[config.mk]
export PLATFORM = ihp-sg13g2
export DESIGN_NAME = stage_mem_unit
export DESIGN_NICKNAME = d
export VERILOG_FILES = /design/src/rtl/stage_mem_unit.sv
export SDC_FILE = /design/constraint.sdc
export NUM_CORES = 1
export LEC_CHECK = 0
export BUFFER_PORTS_ARGS = -buffer_cell sg13g2_buf_4
export CAP_MARGIN = 20
export CORE_AREA = 25 25 193 363
export CTS_CLUSTER_SIZE = 4
export DETAILED_ROUTE_END_ITERATION = 12
export DIE_AREA = 0 0 218 388
export PLACE_DENSITY = 0.95
export SLEW_MARGIN = 20
export SYNTH_ARGS = -nofsm -noshare
export SYNTH_HDL_FRONTEND = slang
export SYNTH_SLANG_ARGS = --single-unit
export TNS_END_PERCENT = 5
[constraint.sdc]
create_clock -name CLK -period 5.65 [get_ports CLK]
set_clock_uncertainty 0.1 [all_clocks]
set_input_delay 0.2825 -clock CLK [delete_from_list [all_inputs] [get_ports CLK]]
set_output_delay 0.2825 -clock CLK [all_outputs]
set_load 0.1 [all_outputs]
[src/rtl/stage_mem_unit.sv]
// rtl/stage_mem_unit.sv - M-stage memory unit with posted store buffer, load forwarding and halt drain
//
// Optional feature: define STAGE_MEM_LLSC_EN to compile in LL/SC support (link register).
//
// Ports:
//   CLK, nRST                 clock (rising edge), asynchronous active-high reset
//   in_valid/in_memRead/in_memWrite/in_datomic/in_halt, in_addr, in_store
//                             M-stage operation, held by upstream while stall_out=1
//   stall_out                 freeze upstream and hold M-stage inputs
//   out_valid/out_load        load data (or SC success flag)
//   halt_out                  sticky halt, set once all posted stores have drained
//   dmem_ren/dmem_wen/dmem_addr/dmem_store/dmem_load/dhit   dcache port
//   snoop_valid/snoop_addr    coherence invalidate (clears a matching link)
module stage_mem_unit #(
    parameter int DATA_W    = 32,
    parameter int ADDR_W    = 32,
    parameter int STB_DEPTH = 4
) (
    input  logic              CLK,
    input  logic              nRST,
    input  logic              in_valid,
    input  logic              in_memRead,
    input  logic              in_memWrite,
    input  logic              in_datomic,
    input  logic              in_halt,
    input  logic [ADDR_W-1:0] in_addr,
    input  logic [DATA_W-1:0] in_store,
    output logic              stall_out,
    output logic              out_valid,
    output logic [DATA_W-1:0] out_load,
    output logic              halt_out,
    output logic              dmem_ren,
    output logic              dmem_wen,
    output logic [ADDR_W-1:0] dmem_addr,
    output logic [DATA_W-1:0] dmem_store,
    input  logic [DATA_W-1:0] dmem_load,
    input  logic              dhit,
    input  logic              snoop_valid,
    input  logic [ADDR_W-1:0] snoop_addr
);
    localparam int PW = $clog2(STB_DEPTH);
    localparam int CW = PW + 1;
    localparam int WW = ADDR_W - 2;

    typedef enum logic [1:0] {IDLE = 2'd0, LOAD = 2'd1, DRAIN = 2'd2, HALTED = 2'd3} state_t;

    state_t            state_q, state_d;
    logic [ADDR_W-1:0] stb_addr_q [STB_DEPTH];
    logic [DATA_W-1:0] stb_data_q [STB_DEPTH];
    logic [PW-1:0]     head_q, head_d, tail_q, tail_d, idx;
    logic [CW-1:0]     count_q, count_d;

    logic              atomic, active, is_load, is_store, is_halt;
    logic              full, empty, enq, deq, fwd_hit, load_miss;
    logic [DATA_W-1:0] fwd_data;
    logic              stall_c, valid_c;
    logic [DATA_W-1:0] load_c;
    logic              ren_c, wen_c;
    logic [ADDR_W-1:0] addr_c;
    logic [DATA_W-1:0] store_c;

`ifdef STAGE_MEM_LLSC_EN
    logic              link_valid_q, link_valid_d;
    logic [WW-1:0]     link_addr_q, link_addr_d;
    logic              is_sc, sc_ok;
    assign atomic = in_datomic;
    assign is_sc  = active & in_valid & in_memWrite & in_datomic;
    assign sc_ok  = link_valid_q && (link_addr_q == in_addr[ADDR_W-1:2]);
`else
    logic              unused_llsc;
    assign atomic      = 1'b0;
    assign unused_llsc = ^{in_datomic, snoop_valid, snoop_addr};
`endif

    // Once halted the unit ignores every operation.
    assign active   = (state_q != HALTED);
    assign is_load  = active & in_valid & in_memRead;
    assign is_store = active & in_valid & in_memWrite & ~atomic;
    assign is_halt  = active & in_valid & in_halt;
    assign full     = (count_q == CW'(STB_DEPTH));
    assign empty    = (count_q == '0);
    assign deq      = (state_q == DRAIN) && dhit;
    assign load_miss = is_load && !fwd_hit;

    // Walk entries oldest to youngest so the last match wins. The head entry is
    // skipped in the cycle its write completes: memory already holds that data.
    always_comb begin
        fwd_hit  = 1'b0;
        fwd_data = '0;
        idx      = '0;
        for (int i = 0; i < STB_DEPTH; i++) begin
            idx = head_q + PW'(i);
            if ((CW'(i) < count_q) && (i != 0 || !deq) &&
                (stb_addr_q[idx][ADDR_W-1:2] == in_addr[ADDR_W-1:2])) begin
                fwd_hit  = 1'b1;
                fwd_data = stb_data_q[idx];
            end
        end
    end

    // Per-operation handshake: stall, result and enqueue.
    always_comb begin
        stall_c = 1'b0;
        valid_c = 1'b0;
        load_c  = '0;
        enq     = 1'b0;
        if (is_halt) begin
            stall_c = !((state_q == IDLE) && empty);
        end else if (is_load) begin
            if (fwd_hit) begin
                valid_c = 1'b1;
                load_c  = fwd_data;
            end else if ((state_q == LOAD) && dhit) begin
                valid_c = 1'b1;
                load_c  = dmem_load;
            end else begin
                stall_c = 1'b1;
            end
        end else if (is_store) begin
            // A full buffer still accepts when the head retires this cycle.
            if (full && !deq) stall_c = 1'b1;
            else              enq     = 1'b1;
        end
`ifdef STAGE_MEM_LLSC_EN
        else if (is_sc) begin
            // SC resolves only against a drained buffer so it is ordered after older stores.
            if ((state_q == IDLE) && empty) begin
                valid_c = 1'b1;
                load_c  = DATA_W'(sc_ok);
                enq     = sc_ok;
            end else begin
                stall_c = 1'b1;
            end
        end
`endif
    end

    // FSM: next state
    always_comb begin
        state_d = state_q;
        case (state_q)
            IDLE: begin
                if (is_halt && empty)  state_d = HALTED;
                else if (load_miss)    state_d = LOAD;
                else if (!empty)       state_d = DRAIN;
            end
            LOAD:    if (dhit) state_d = IDLE;
            DRAIN:   if (dhit) state_d = IDLE;
            default: state_d = HALTED;
        endcase
    end

    // FSM: dcache port outputs
    always_comb begin
        ren_c   = 1'b0;
        wen_c   = 1'b0;
        addr_c  = '0;
        store_c = '0;
        case (state_q)
            LOAD: begin
                ren_c  = 1'b1;
                addr_c = in_addr;
            end
            DRAIN: begin
                wen_c   = 1'b1;
                addr_c  = stb_addr_q[head_q];
                store_c = stb_data_q[head_q];
            end
            default: ;
        endcase
    end

    assign head_d  = deq ? head_q + 1'b1 : head_q;
    assign tail_d  = enq ? tail_q + 1'b1 : tail_q;
    assign count_d = count_q + CW'(enq) - CW'(deq);

    // FSM: state and buffer bookkeeping registers
    always_ff @(posedge CLK or posedge nRST) begin
        if (nRST) begin
            state_q <= IDLE;
            head_q  <= '0;
            tail_q  <= '0;
            count_q <= '0;
        end else begin
            state_q <= state_d;
            head_q  <= head_d;
            tail_q  <= tail_d;
            count_q <= count_d;
        end
    end

    // Entry storage needs no reset: count_q alone says which entries are live.
    always_ff @(posedge CLK) begin
        if (enq) begin
            stb_addr_q[tail_q] <= in_addr;
            stb_data_q[tail_q] <= in_store;
        end
    end

`ifdef STAGE_MEM_LLSC_EN
    always_comb begin
        link_valid_d = link_valid_q;
        link_addr_d  = link_addr_q;
        if (snoop_valid && (snoop_addr[ADDR_W-1:2] == link_addr_q)) link_valid_d = 1'b0;
        if (is_halt || (is_sc && !stall_c))                         link_valid_d = 1'b0;
        if (is_load && atomic && valid_c) begin
            link_valid_d = 1'b1;
            link_addr_d  = in_addr[ADDR_W-1:2];
        end
    end

    always_ff @(posedge CLK or posedge nRST) begin
        if (nRST) begin
            link_valid_q <= 1'b0;
            link_addr_q  <= '0;
        end else begin
            link_valid_q <= link_valid_d;
            link_addr_q  <= link_addr_d;
        end
    end
`endif

    // Reset forces every output low immediately, independent of the held inputs.
    assign stall_out  = !nRST && stall_c;
    assign out_valid  = !nRST && valid_c;
    assign out_load   = nRST ? '0 : load_c;
    assign halt_out   = !nRST && (state_q == HALTED);
    assign dmem_ren   = !nRST && ren_c;
    assign dmem_wen   = !nRST && wen_c;
    assign dmem_addr  = nRST ? '0 : addr_c;
    assign dmem_store = nRST ? '0 : store_c;

endmodule

Word level (Yosys, flattened, before mapping)
Memory sizes are Yosys's and may differ from the RTL's.
Index checks and enable logic that the tools add are counted.
Storage, ports and cells
  logic and storage cells: 95
  RAM bits: 256
  memories: 2
  bits in registers: 9
Operators by class
  bitwise gates (word level): 4
  add/sub/neg operators: 6
  eq/ne operators: 11
  reduce and logical (&&, ||, !) cells: 24
  multiplexer cells: 40
  $lt $le $gt $ge: 4
Memory list
  stb_addr_q: depth 4, bits a word 32, read ports 4, clocked after memory_dff 0, wr ports 1, RTL line 48  | logic [ADDR_W-1:0] stb_addr_q [STB_DEPTH];
  stb_data_q: depth 4, bits a word 32, read ports 4, clocked after memory_dff 0, wr ports 1, RTL line 49  | logic [DATA_W-1:0] stb_data_q [STB_DEPTH];
Operators by type and width (number)
  32-bit 2-to-1 mux: 12
  30-bit == test: 4
  32-bit one-hot mux with 2 select lines: 1
  1-bit 2-to-1 mux: 22
  1-bit logical AND: 16
  2-bit 2-to-1 mux: 4
  1-bit by 3-bit less-than comparator with 1-bit output, first input constant: 2
  2-bit by 3-bit less-than comparator with 1-bit output, first input constant: 2
  2-bit by 1-bit adder with 2-bit output, second input constant: 2
  2-bit adder, second input constant: 2
  1-bit AND: 4
  2-bit == test, second input constant: 2
  1-bit zero test: 4
  4-bit by 3-bit inequality test with 1-bit output, second input constant: 1
  2-bit one-hot mux with 2 select lines: 1
  3-bit by 1-bit adder with 3-bit output: 1
  3-bit == test, second input constant: 1
  3-bit zero test: 1
  3-bit by 1-bit subtractor with 3-bit output: 1
  2-bit by 1-bit == test with 1-bit output, second input constant: 1
  2-bit zero test: 1
  2-bit by 1-bit inequality test with 1-bit output, second input constant: 1
  2-bit inequality test, second input constant: 1
  2-bit AND reduction: 1
  2-bit OR reduction: 1

Longest topological paths before layout
Gate-level depths: netlist of run 1.
  depth after elaboration: 14
  mapped depth: 16

Least setup slack after synthesis of run 1
No wires, ideal clock.
  path type: reg2out
  from: register head_q[0]
  to: output port out_load[12]
  required time: 5.268 ns
  stages on the path, launching flop included: 16
  path slack: 2.833 ns
  arrival: 2.434 ns
  cell sequence: dfrbpq_1 buf_8 buf_16 buf_8 buf_8 mux2_1 a22oi_1 nand4_1 a221oi_1 nand3_1 or4_1 buf_2 buf_2 nand2b_1 and3_1 o21ai_1
On the way
  cells in the longest elaborated chain, start to end: 11
  elaborated cells on any way between the ends: 25
  classes of those cells: add/sub (3); eq/ne (4); mux (12); reduce/logical (4); memory (2)
RTL lines
  start: declaration: RTL line 50  | logic [PW-1:0] head_q, head_d, tail_q, tail_d, idx;
  start signal: assignment: RTL line 181  | head_q <= '0;
  start signal: assignment: RTL line 186  | head_q <= head_d;
  2-bit by 1-bit adder with 2-bit output / memory 4 x 32 bit (equally long branches)
  memory 4 x 32 bit / 30-bit == test (equally long branches)
  30-bit == test / 1-bit logical AND (equally long branches): RTL line 94, 93
  1-bit logical AND (tied with other cells): RTL line 93  | if ((CW'(i) < count_q) && (i != 0 || !deq) &&
  32-bit 2-to-1 mux / 1-bit 2-to-1 mux (equally long branches) (3 in a row): RTL line 93
  32-bit 2-to-1 mux (*): RTL line 110  | if (fwd_hit) begin
  32-bit 2-to-1 mux (*): RTL line 109  | end else if (is_load) begin
  32-bit 2-to-1 mux (*): RTL line 107  | if (is_halt) begin
  32-bit 2-to-1 mux (*): RTL line 226  | assign out_load = nRST ? '0 : load_c;
  end: declaration: RTL line 30  | output logic [DATA_W-1:0] out_load,
Mark *: on every way between the ends. The rest lies on a longest branch, timed or not.

Worst setup path in the final report of run 1
  from: register head_q[1]
  to: output port out_load[7]
Same word-level chain as after synthesis.

==> key figures, run 1 <==
Worst setup path
  – Reg2reg start: head_q[0]$_DFFE_PP0P_
  – Critical Path Start: head_q[1]$_DFFE_PP0P_
  – Crit path buf inv count: 7
  – Crit path DAT: 4.45 ns
  – Crit path max-delay family: buffers and inverters
  – Worst setup SP type: flop
  – Critical Path End Type: primary output
  – Largest fanout on the critical path: 8
  – CP required: 5.27 ns
  – CP cell instances: buf_1 > buf_1 > buf_1 > buf_1 > mux4_1 > nand2b_1 > nand4_1 > nor4_1 > nand4_1 > nand2_1 > buf_1 > buf_1 > o21ai_1 > o21ai_1 > buf_4
  – WS Path Type: flop to primary output
  – CP most frequent cell: buf_1
  – Max stage delay on crit path: 0.62 ns
  – CP max stage cell: nand4_1

Finish
  – Area growth, synth to finish: 21.8%
  – Fillers: 1,767
  – Final Cell Area: 44,800 sq um
  – Fin cells: 2,559
  – Fin util: 0.794
  – Antenna diodes: 0
  – Share of layout cells above drive strength 1: 0.120
  – Post-layout nets: 2,683

Floorplanning
  – Core Footprint: 56,400 sq um
  – Num ports: 238
  – Initial Util: 0.652
  – Die area: 84,600 sq um
  – Die height: 388 microns
  – DIE WIDTH: 218 microns
  – Tap Cells: 0
  – Num rows: 89

Clocking
  – H-tree depth: 4
  – Reg clk slew, reported paths: 0.02 ns
  – CTS sink cnt: 265
  – Skew-Pair Late Insertion Delay: 0.32 ns
  – Total CTS buffers: 84
  – Post-cts sizing count: 0
  – Hold-fix buffers, CTS: 0
  – CTS root buffer: buf_16
  – CTS Buffer Depth: 3
  – Setup bufs post-CTS: 0
  – CTS tree: built

Route
  – Vias: 19,845
  – Total Wirelength: 104,000 microns
  – Residual DRC count: 0
  – Post-DRT Antenna Nets: 0
  – Iter 0 DRT Violations: 2,416
  – WL per Instance: 40.7 microns
  – DRT Pass-1 Iters: 5
  – Vias per cell: 7.75

STA
  – Slew Viols, Final: 0
  – Tmin final: 4.83 ns
  – Setup TNS Final: 0 ns
  – Max Freq: 207 MHz
  – RSZ-0062 raised after global routing: no
  – Max-fanout violation count: 1
  – Final number of hold-violating endpoints: 0
  – Measured slew at the worst slew-check pin: 0.635 ns
  – # setup viols final: 0
  – Period utilization: 0.855
  – Max_slew headroom: 0.747

Yosys
  – Top-area cell type share of the netlist area: 0.353
  – Avg Inst Size Synth: 17.8 sq um
  – Synth area leaders: dfrbpq_1 (35%), mux2_1 (20%), mux4_1 (11%), o21ai_1 (4.7%), buf_1 (3.6%)
  – Area leader, netlist: dfrbpq_1
  – Cell Area, Synth: 36,700 sq um
  – FF+latch count, synth: 265
  – Sequential fraction of the synthesis area: 0.353
  – Cells after Synth: 2,069
  – Yosys cell types: 35
  – YS warnings: 1

Pwr
  – Net Sw Frac: 0.327
  – Pwr Density: 293 nW/um^2
  – Int Power: 8.81 mW
  – Clk pwr share: 0.258
  – Combinational Power Share: 0.408
  – Net Sw Power: 4.29 mW
  – Maximum vdd drop: 0.00971 V
  – Power, Total: 13.1 mW
  – Lkg Pwr: 1190 nW
  – Proportion of power drawn by flip-flops and latches: 0.334

Place
  – Area post-placement: 40,300 sq um
  – Placed Cells: 2,460
  – GPL Wtd Cong: 0.595
  – Post-DP HPWL: 68,800 microns
  – Port Buf Inserts: 203

Min path
  – Worst min path class: input port to flop
  – Hold Crit Start: dhit

Global routing
  – Initial antenna violation count: 0
  – First-pass GRT wire length: 153,000 microns
  – Largest net degree at the start of global routing: 17
  – Overall Global Routing Usage: 0.161
  – Number of global-route vias before repair: 18,860
  – Global route overflow: 0

Flow run
  – Max Cap Violations: 0

Outcome
  – Failing checks: fanout limit
  – Status: complete, but fails checks
-- synthesized netlist by cell type, drive strengths merged --
cell type  number
nor4           18
dfrbpq        265
a21oi          59
nand2         149
xor2            2
o21ai         189
tiehi           1
or4             6
a22oi          56
inv            90
nand4          31
mux4          108
and4            7
and2           52
nand2b         25
a21o           11
nand3          64
mux2          410
nand3b          4
and3           17
or3             2
a221oi         30
nor3           10
buf           284
nor2           45
xnor2          76
or2            30
nor2b          28
-- placed cells by master, fill, tap and decap left out, drive strengths merged, types with 25 or more instances in the layout --
master / n
o21ai: 189
mux2: 410
xnor2: 76
nor2b: 28
nand3: 64
dfrbpq: 265
mux4: 108
or2: 30
nand4: 31
nand2b: 25
nand2: 149
and2: 52
a221oi: 30
inv: 92
tiehi: 256
buf: 517
nor2: 45
a21oi: 59
a22oi: 56
-- metal layers --
metal	GRT usage	wire (microns)	vias up
Metal4	0.0380	15500	95
Metal1	-	-	8408
Metal2	0.415	47300	9360
Metal5	0.00193	877	-
Metal3	0.216	40500	1982
-- power groups by stage --
stage	clock network, mW	logic [mW]	registers (mW)
global route	3.46	5.56	4.43
global placement	0	4.80	4.21
detailed placement	0	4.98	4.29
floorplan	0	4.44	3.92
CTS	3.37	5.21	4.34
finish	3.38	5.35	4.37
-- final cells by class --
| class | count | area [sq um] | area share |
|---|---|---|---|
| tie | 256 | 1860 | 0.0415 |
| timing repair buffer | 420 | 4520 | 0.101 |
| sequential | 265 | 13000 | 0.290 |
| clock inverter | 2 | 12.7 | 0.000284 |
| inverter | 90 | 490 | 0.0109 |
| multi-input combinational | 1429 | 20500 | 0.458 |
| clock buffer | 97 | 4400 | 0.0983 |
-- final timing paths --
check                                        endpoint  slack (ns)  depth (start not counted)
max                                       out_load[7]        0.82                         15
min                            state_q[0]$_DFFE_PP0P_        0.05                          2
max reg2reg                    state_q[1]$_DFFE_PP0P_        2.22                         13
min reg2reg                stb_addr_q[2][8]$_DFFE_PP_        0.20                          2
max in group asynchronous       tail_q[0]$_DFFE_PP0P_        4.97                          3
min in group asynchronous      state_q[1]$_DFFE_PP0P_        0.16                          2
-- cell families after synthesis --
family                    after synthesis  share of synthesized area
xor gates and xnor gates               78                     0.0308
DFF                                   265                      0.353
other                                   1                   0.000198
AOI/OAI and AO/OA                     345                     0.0936
muxes                                 518                      0.314
and+or+nand+nor                       488                      0.119
buffers and inverters                 374                     0.0888
-- stage by stage --
step,hold WS (ns),worst slack (ns)
final,0.0527,0.821
after detailed placement,0.191,1.59
after global routing,0.0283,0.773
after floorplan,0.172,2.83
after CTS,0.0162,1.08
after global placement,0.182,1.72
-- worst reg2reg max path, stage delays in order (launching register included) --
cell      delay [ns]
dfrbpq_1        0.33
buf_1           0.30
buf_1           0.25
buf_1           0.27
mux4_1          0.30
xnor2_1         0.09
nand4_1         0.16
nor4_2          0.12
nand4_1         0.31
nor4_1          0.49
nor4_1          0.15
buf_1           0.21
and3_1          0.15
o21ai_1         0.09
-- sequential cells by signal (all words and copies together) (netlist names) --
| register | flops |
|---|---|
| head_q | 2 |
| stb_data_q | 128 |
| state_q | 2 |
| tail_q | 2 |
| stb_addr_q | 128 |
| count_q | 3 |
Power figures use the tool's default switching activity.
==> run 2: changes to the inputs <==
Settings changed: HOLD_SLACK_MARGIN set to 0.15, SLEW_MARGIN 20 to 15.
==> run 2 against run 1 <==
Net effect: the flow still finishes with violations (fanout limit); core utilization up 1.9 points; count of clock-buffer cells in the layout unchanged; total power up 2.5%; final area up 2.4%; combinational power up 4.1%; first-iteration DRC count up 21%; register-to-register slack worse by 0.57 ns; global-route usage up 2.2 points; via count up 7.8%; critical endpoint is now out_load[14].
==> key figures, run 2 (synthesis results as in run 1) <==
Clocking
  – CTS root buffer: buf_16
  – Total CTS buffers: 84 (unchanged)
  – CTS sink cnt: 265 (unchanged)
  – Skew-Pair Late Insertion Delay: 0.32 ns (about the same)
  – H-tree depth: 4 (unchanged)
  – Post-cts sizing count: 0 (unchanged)
  – CTS tree: built
  – CTS Buffer Depth: 3 (unchanged)
  – Reg clk slew, reported paths: 0.03 ns (about the same)

Worst setup path
  – Largest fanout on the critical path: 8 (unchanged)
  – Worst reg2reg endpoint: state_q[1]$_DFFE_PP0P_
  – Max stage delay on crit path: 0.59 ns (-0.03 ns)
  – CP cell instances: buf_1 > buf_1 > buf_1 > mux4_1 > xnor2_1 > nand4_1 > nor4_1 > nand4_1 > nand2_1 > buf_1 > buf_1 > o21ai_1 > o21ai_1 > buf_4
  – CP most frequent cell: buf_1
  – Worst r2r path cells: 14 (+1)
  – Crit path buf inv count: 6 (-1)
  – WS Path Type: flop to primary output
  – Setup slack, reg-to-reg: 1.65 ns (-0.57 ns)
  – Worst setup SP type: flop
  – Reg2reg start: head_q[1]$_DFFE_PP0P_
  – Crit path DAT: 4.42 ns (-0.03 ns)
  – Crit path max-delay family: simple AND/OR/NAND/NOR gates
  – CP max stage cell: nand4_1
  – Critical Path End Type: primary output
  – CP required: 5.27 ns (about the same)

STA
  – RSZ-0062 raised after global routing: no
  – Period utilization: 0.850 (-0.00463)
  – # setup viols final: 0 (unchanged)
  – Slew Viols, Final: 0 (unchanged)
  – Final hold slack: 0.197 ns (+0.144 ns)
  – Final number of hold-violating endpoints: 0 (unchanged)
  – Max-fanout violation count: 1 (unchanged)
  – Tmin final: 4.80 ns (-0.0262 ns)
  – Setup TNS Final: 0 ns (unchanged)
  – Measured slew at the worst slew-check pin: 0.678 ns (+0.0423 ns)
  – Max_slew headroom: 0.730 (-0.0169)
  – Max Freq: 208 MHz (+0.55%)

Global routing
  – Global route overflow: 0 (unchanged)
  – Overall Global Routing Usage: 0.183 (+0.0220)
  – Number of global-route vias before repair: 20,005 (+6.1%)
  – Largest net degree at the start of global routing: 17 (unchanged)
  – Initial antenna violation count: 0 (unchanged)
  – First-pass GRT wire length: 171,000 microns (+12%)

Place
  – Post-DP HPWL: 68,800 microns (unchanged)
  – GPL Wtd Cong: 0.595 (unchanged)
  – Area post-placement: 40,300 sq um (unchanged)
  – Port Buf Inserts: 203 (unchanged)

Route
  – Total Wirelength: 119,000 microns (+14%)
  – Residual DRC count: 0 (unchanged)
  – Iter 0 DRT Violations: 2,917 (+21%)
  – Vias: 21,385 (+7.8%)
  – Vias per cell: 8.15 (+5.1%)
  – WL per Instance: 45.3 microns (+11%)
  – Post-DRT Antenna Nets: 0 (unchanged)
  – Routed Metal2 length: 52,500 microns (+11%)
  – Metal3 WL: 43,800 microns (+8.0%)
  – DRT Pass-1 Iters: 7 (+2)
  – Metal4 routed WL: 21,800 microns (+41%)

Finish
  – Fillers: 1,691 (-4.3%)
  – Area growth, synth to finish: 24.7%
  – Final Cell Area: 45,800 sq um (+2.4%)
  – Commonest cells after routing, fill and taps aside: mux2_1 (410), dfrbpq_1 (265), tiehi (256)
  – Area of the multi-input gates: 20,500 sq um (unchanged)
  – Share of layout cells above drive strength 1: 0.117 (-0.00302)
  – Antenna diodes: 0 (unchanged)
  – Most common cell after layout, fill and taps aside: mux2_1
  – Top flop regs: stb_addr_q (128), stb_data_q (128), count_q (3)
  – Post-layout nets: 2,749 (+2.5%)
  – Reg area: 13,000 sq um (unchanged)

Min path
  – Hold depth: 2 (unchanged)
  – Worst min path class: flop to flop
  – Hold Crit Start: stb_addr_q[2][8]$_DFFE_PP_
  – Hold endpoint: stb_addr_q[2][8]$_DFFE_PP_

Outcome
  – Status: complete, but fails checks
  – Failing checks: fanout limit

Flow run
  – Max Cap Violations: 0 (unchanged)

Floorplanning
  – DIE WIDTH: 218 microns (unchanged)
  – Die area: 84,600 sq um (unchanged)
  – Num rows: 89 (unchanged)
  – Initial Util: 0.652 (unchanged)
  – Die height: 388 microns (unchanged)
  – Core Footprint: 56,400 sq um (unchanged)
  – Tap Cells: 0 (unchanged)
  – Num ports: 238 (unchanged)

Pwr
  – Lkg Pwr: 1140 nW (-3.7%)
  – Maximum vdd drop: 0.00509 V (-48%)
  – Pwr Density: 293 nW/um^2 (+0.13%)
[run 2: final cells by class]
cell class                      count  share of cell area
Clock inverter                      2            0.000277
Inverter                           90              0.0107
Sequential cell                   265               0.283
Clock buffer                       97              0.0960
Timing Repair Buffer              486               0.122
Tie cell                          256              0.0405
Multi-Input combinational cell   1429               0.447
[run 2: repair_timing]
action / CTS / global route
setup buffers: 0 / 0
hold endpoints to repair: 193 / 0
hold buffers: 66 / 0
[run 2: power breakdown]
group	switching, mW	internal (mW)
clock network	0.948	2.48
registers	0.731	3.70
logic	2.91	2.66
[run 2: worst max path at each step]
stage	slack (ns)	startpoint	depth (start not counted)	end
2_1_floorplan	2.83	head_q[0]$_DFFE_PP0P_	15	out_load[12]
3_3_place_gp	1.72	head_q[1]$_DFFE_PP0P_	15	out_load[23]
3_5_place_dp	1.59	head_q[1]$_DFFE_PP0P_	15	out_load[23]
4_1_cts	1.08	head_q[1]$_DFFE_PP0P_	15	out_load[7]
5_1_grt	0.75	head_q[1]$_DFFE_PP0P_	17	out_load[20]
6_report	0.85	head_q[1]$_DFFE_PP0P_	14	out_load[14]
[run 2: layer usage]
| metal | GRT usage | vias to the layer above | part of all wire |
|---|---|---|---|
| Metal4 | 0.0586 | 150 | 0.18 |
| Metal5 | 0.00148 | - | 0.0080 |
| Metal2 | 0.475 | 10194 | 0.44 |
| Metal3 | 0.232 | 2492 | 0.37 |
| Metal1 | - | 8549 | - |
[run 2: stage by stage]
| step | util | instances | worst slack [ns] | power [mW] |
|---|---|---|---|---|
| floorplan | - | 2324 | 2.83 | 8.37 |
| global placement | 0.716 | 2460 | 1.72 | 9.01 |
| detailed placement | 0.716 | 2460 | 1.59 | 9.27 |
| CTS | 0.813 | 2625 | 1.08 | 12.9 |
| global route | 0.813 | 2625 | 0.753 | 13.7 |
| finish | 0.813 | 2625 | 0.848 | 13.4 |
[run 2: worst reg2reg max path, stage by stage, from the launching register on]
cell	delay (ns)
dfrbpq_1	0.33
buf_1	0.32
buf_1	0.36
buf_1	0.34
nor2_1	0.11
a22oi_1	0.13
nand4_1	0.13
nor4_2	0.12
nand4_1	0.30
nor4_1	0.49
nor4_1	0.15
buf_1	0.25
and3_1	0.16
dlygate4sd3_1	0.40
o21ai_1	0.15
==> run 3: changes to the inputs <==
Settings changed: CORE_AREA 25 25 193 363 to 25 25 200 377, DIE_AREA 0 0 218 388 to 0 0 225 402, PLACE_DENSITY 0.95 to 0.92.
Clock period 5.65 ns to 4.5 ns, I/O delays scaled along.
==> run 3 against run 2 <==
Net effect: the run still ends with fanout limit unresolved; critical path depth fell by 1; core utilization fell by 5.5 points; die area is 6.9% higher; total power grew 23%; worst setup slack got worse by 0.65 ns; routed wire length decreased by 13%; worst hold slack got worse by 0.016 ns; count of clock-buffer cells in the layout did not move; via count is 7.0% lower; critical path type unchanged; largest cell class unchanged; largest power group unchanged.
==> key figures, run 3 (synthesis results as in run 1) <==
Finish
  – Most common cell after layout, fill and taps aside: mux2_1
  – Post-layout nets: 2,763 (+0.51%)
  – Fin util: 0.759 (-0.0546)
  – Top flop regs: stb_addr_q (128), stb_data_q (128), count_q (3)
  – Share of layout cells above drive strength 1: 0.119 (+0.00241)
  – Final Cell Area: 46,000 sq um (+0.29%)
  – Commonest cells after routing, fill and taps aside: mux2_1 (410), dfrbpq_1 (265), tiehi (256)
  – Area growth, synth to finish: 25.1%
  – Antenna diodes: 0 (unchanged)

Worst setup path
  – Largest fanout on the critical path: 8 (unchanged)
  – Critical Path End Type: primary output
  – Max stage delay on crit path: 0.44 ns (-0.15 ns)
  – CP max stage cell: nand4_1
  – Worst setup SP type: flop
  – Crit path DAT: 3.97 ns (-0.45 ns)
  – CP required: 4.18 ns (-1.09 ns)
  – WS Path Type: flop to primary output
  – Crit path buf inv count: 5 (-1)
  – Crit path max-delay family: buffers and inverters
  – CP cell instances: buf_2 > buf_1 > buf_1 > mux4_1 > xnor2_1 > o21ai_1 > nor4_1 > nand4_1 > nand2_1 > buf_1 > o21ai_1 > o21ai_1 > buf_4

Floorplanning
  – Die area: 90,500 sq um (+6.9%)
  – Initial Util: 0.606 (-0.0456)
  – Core Footprint: 60,600 sq um (+7.5%)
  – Num rows: 92 (+3.4%)
  – Tap Cells: 0 (unchanged)
  – Die height: 402 microns (+3.6%)
  – DIE WIDTH: 225 microns (+3.2%)
  – Num ports: 238 (unchanged)

Clocking
  – CTS root buffer: buf_16
  – Reg clk slew, reported paths: 0.02 ns (about the same)
  – CTS tree: built
  – Skew-Pair Late Insertion Delay: 0.32 ns (about the same)
  – Total CTS buffers: 84 (unchanged)
  – CTS Buffer Depth: 3 (unchanged)
  – CTS sink cnt: 265 (unchanged)
  – H-tree depth: 4 (unchanged)

STA
  – Final hold slack: 0.181 ns (-0.0161 ns)
  – Tmin final: 4.30 ns
  – Period utilization: 0.956
  – Measured slew at the worst slew-check pin: 0.743 ns (+0.0649 ns)
  – Slew Viols, Final: 0 (unchanged)
  – Max_slew headroom: 0.704 (-0.0259)
  – RSZ-0062 raised after global routing: no
  – Setup TNS Final: 0 ns (unchanged)
  – Max-fanout violation count: 1 (unchanged)
  – # setup viols final: 0 (unchanged)
  – Final number of hold-violating endpoints: 0 (unchanged)
  – Max Freq: 233 MHz

Route
  – Routed Metal2 length: 49,400 microns (-5.9%)
  – Metal3 WL: 36,700 microns (-16%)
  – Post-DRT Antenna Nets: 0 (unchanged)
  – WL per Instance: 39.4 microns (-13%)
  – Residual DRC count: 0 (unchanged)
  – Iter 0 DRT Violations: 2,391 (-18%)
  – Metal4 routed WL: 17,500 microns (-20%)
  – Vias: 19,886 (-7.0%)
  – DRT Pass-1 Iters: 5 (-2)
  – Vias per cell: 7.54 (-7.5%)
  – Total Wirelength: 104,000 microns (-13%)

Place
  – Port Buf Inserts: 203 (unchanged)
  – Post-DP HPWL: 74,200 microns (+7.8%)
  – Area post-placement: 40,400 sq um (+0.25%)
  – GPL Wtd Cong: 0.768 (+29%)

Pwr
  – Proportion of power drawn by flip-flops and latches: 0.329 (about the same)
  – Net Sw Frac: 0.326 (-0.0153)
  – Int Power: 11.1 mW (+26%)
  – Net Sw Power: 5.38 mW (+17%)
  – Maximum vdd drop: 0.00472 V (-7.4%)
  – Combinational Power Share: 0.414 (about the same)
  – Pwr Density: 359 nW/um^2 (+22%)
  – Clk pwr share: 0.257 (+0.002)
  – Lkg Pwr: 1390 nW (+21%)

Global routing
  – First-pass GRT wire length: 151,000 microns (-12%)
  – Global route overflow: 0 (unchanged)
  – Largest net degree at the start of global routing: 17 (unchanged)
  – Number of global-route vias before repair: 18,664 (-6.7%)
  – Initial antenna violation count: 0 (unchanged)
  – Overall Global Routing Usage: 0.149 (-0.0338)

Outcome
  – Status: complete, but fails checks
  – Failing checks: fanout limit

Flow run
  – Max Cap Violations: 0 (unchanged)

Min path
  – Worst min path class: input port to flop
==> run 3: power groups by stage <==
| stage | clock network [mW] | logic [mW] | registers (mW) |
|---|---|---|---|
| after global routing | 4.34 | 7.09 | 5.52 |
| after floorplan | 0 | 5.58 | 4.93 |
| after detailed placement | 0 | 6.39 | 5.37 |
| after CTS | 4.22 | 6.61 | 5.38 |
| after global placement | 0 | 6.20 | 5.26 |
| final | 4.24 | 6.83 | 5.44 |
==> run 3: cell type report <==
cell class / count / area (sq um)
Multi-Input combinational cell: 1429 / 20500
Fill cell: 2101 / 14600
Sequential cell: 265 / 13000
Timing Repair Buffer: 500 / 5730
Clock buffer: 97 / 4400
Tie cell: 256 / 1860
Inverter: 90 / 490
Clock inverter: 2 / 12.7
==> run 3: repair_timing <==
item | in CTS | in global routing
hold buffers | 68 | 0
resized for setup | 0 | 0
endpoints found under the hold margin | 221 | 0
setup buffers | 0 | 0
setup endpoints to repair | 0 | 0
==> run 3: worst paths after layout <==
path | from | end | slack, ns | depth (start not counted)
max | head_q[1]$_DFFE_PP0P_ | out_load[27] | 0.20 | 13
min in group asynchronous | nRST | state_q[1]$_DFFE_PP0P_ | 0.53 | 3
max in group asynchronous | nRST | tail_q[0]$_DFFE_PP0P_ | 3.46 | 4
max reg2reg | head_q[0]$_DFFE_PP0P_ | state_q[1]$_DFFE_PP0P_ | 0.68 | 15
min | in_halt | tail_q[0]$_DFFE_PP0P_ | 0.18 | 4
min reg2reg | stb_addr_q[2][27]$_DFFE_PP_ | stb_addr_q[2][27]$_DFFE_PP_ | 0.20 | 2
==> run 3: through the flow <==
step           instances  setup slack [ns]  total power, mW
2_1_floorplan       2324              1.74             10.5
3_5_place_dp        2472             0.793             11.8
4_1_cts             2639             0.283             16.2
3_3_place_gp        2472             0.835             11.5
5_1_grt             2639           0.00262             16.9
6_report            2639             0.200             16.5
==> run 3: layer usage <==
layer,GRT usage,share of wire,vias to the layer above
Metal5,0,0.0028,-
Metal4,0.0533,0.17,87
Metal1,-,-,8601
Metal3,0.177,0.35,1799
Metal2,0.397,0.48,9399
==> run 3: worst min-delay path, stage by stage <==
cell and delay [ns]:
buf_4 0.08, nor3_1 0.10, nand2_1 0.08, xnor2_1 0.07
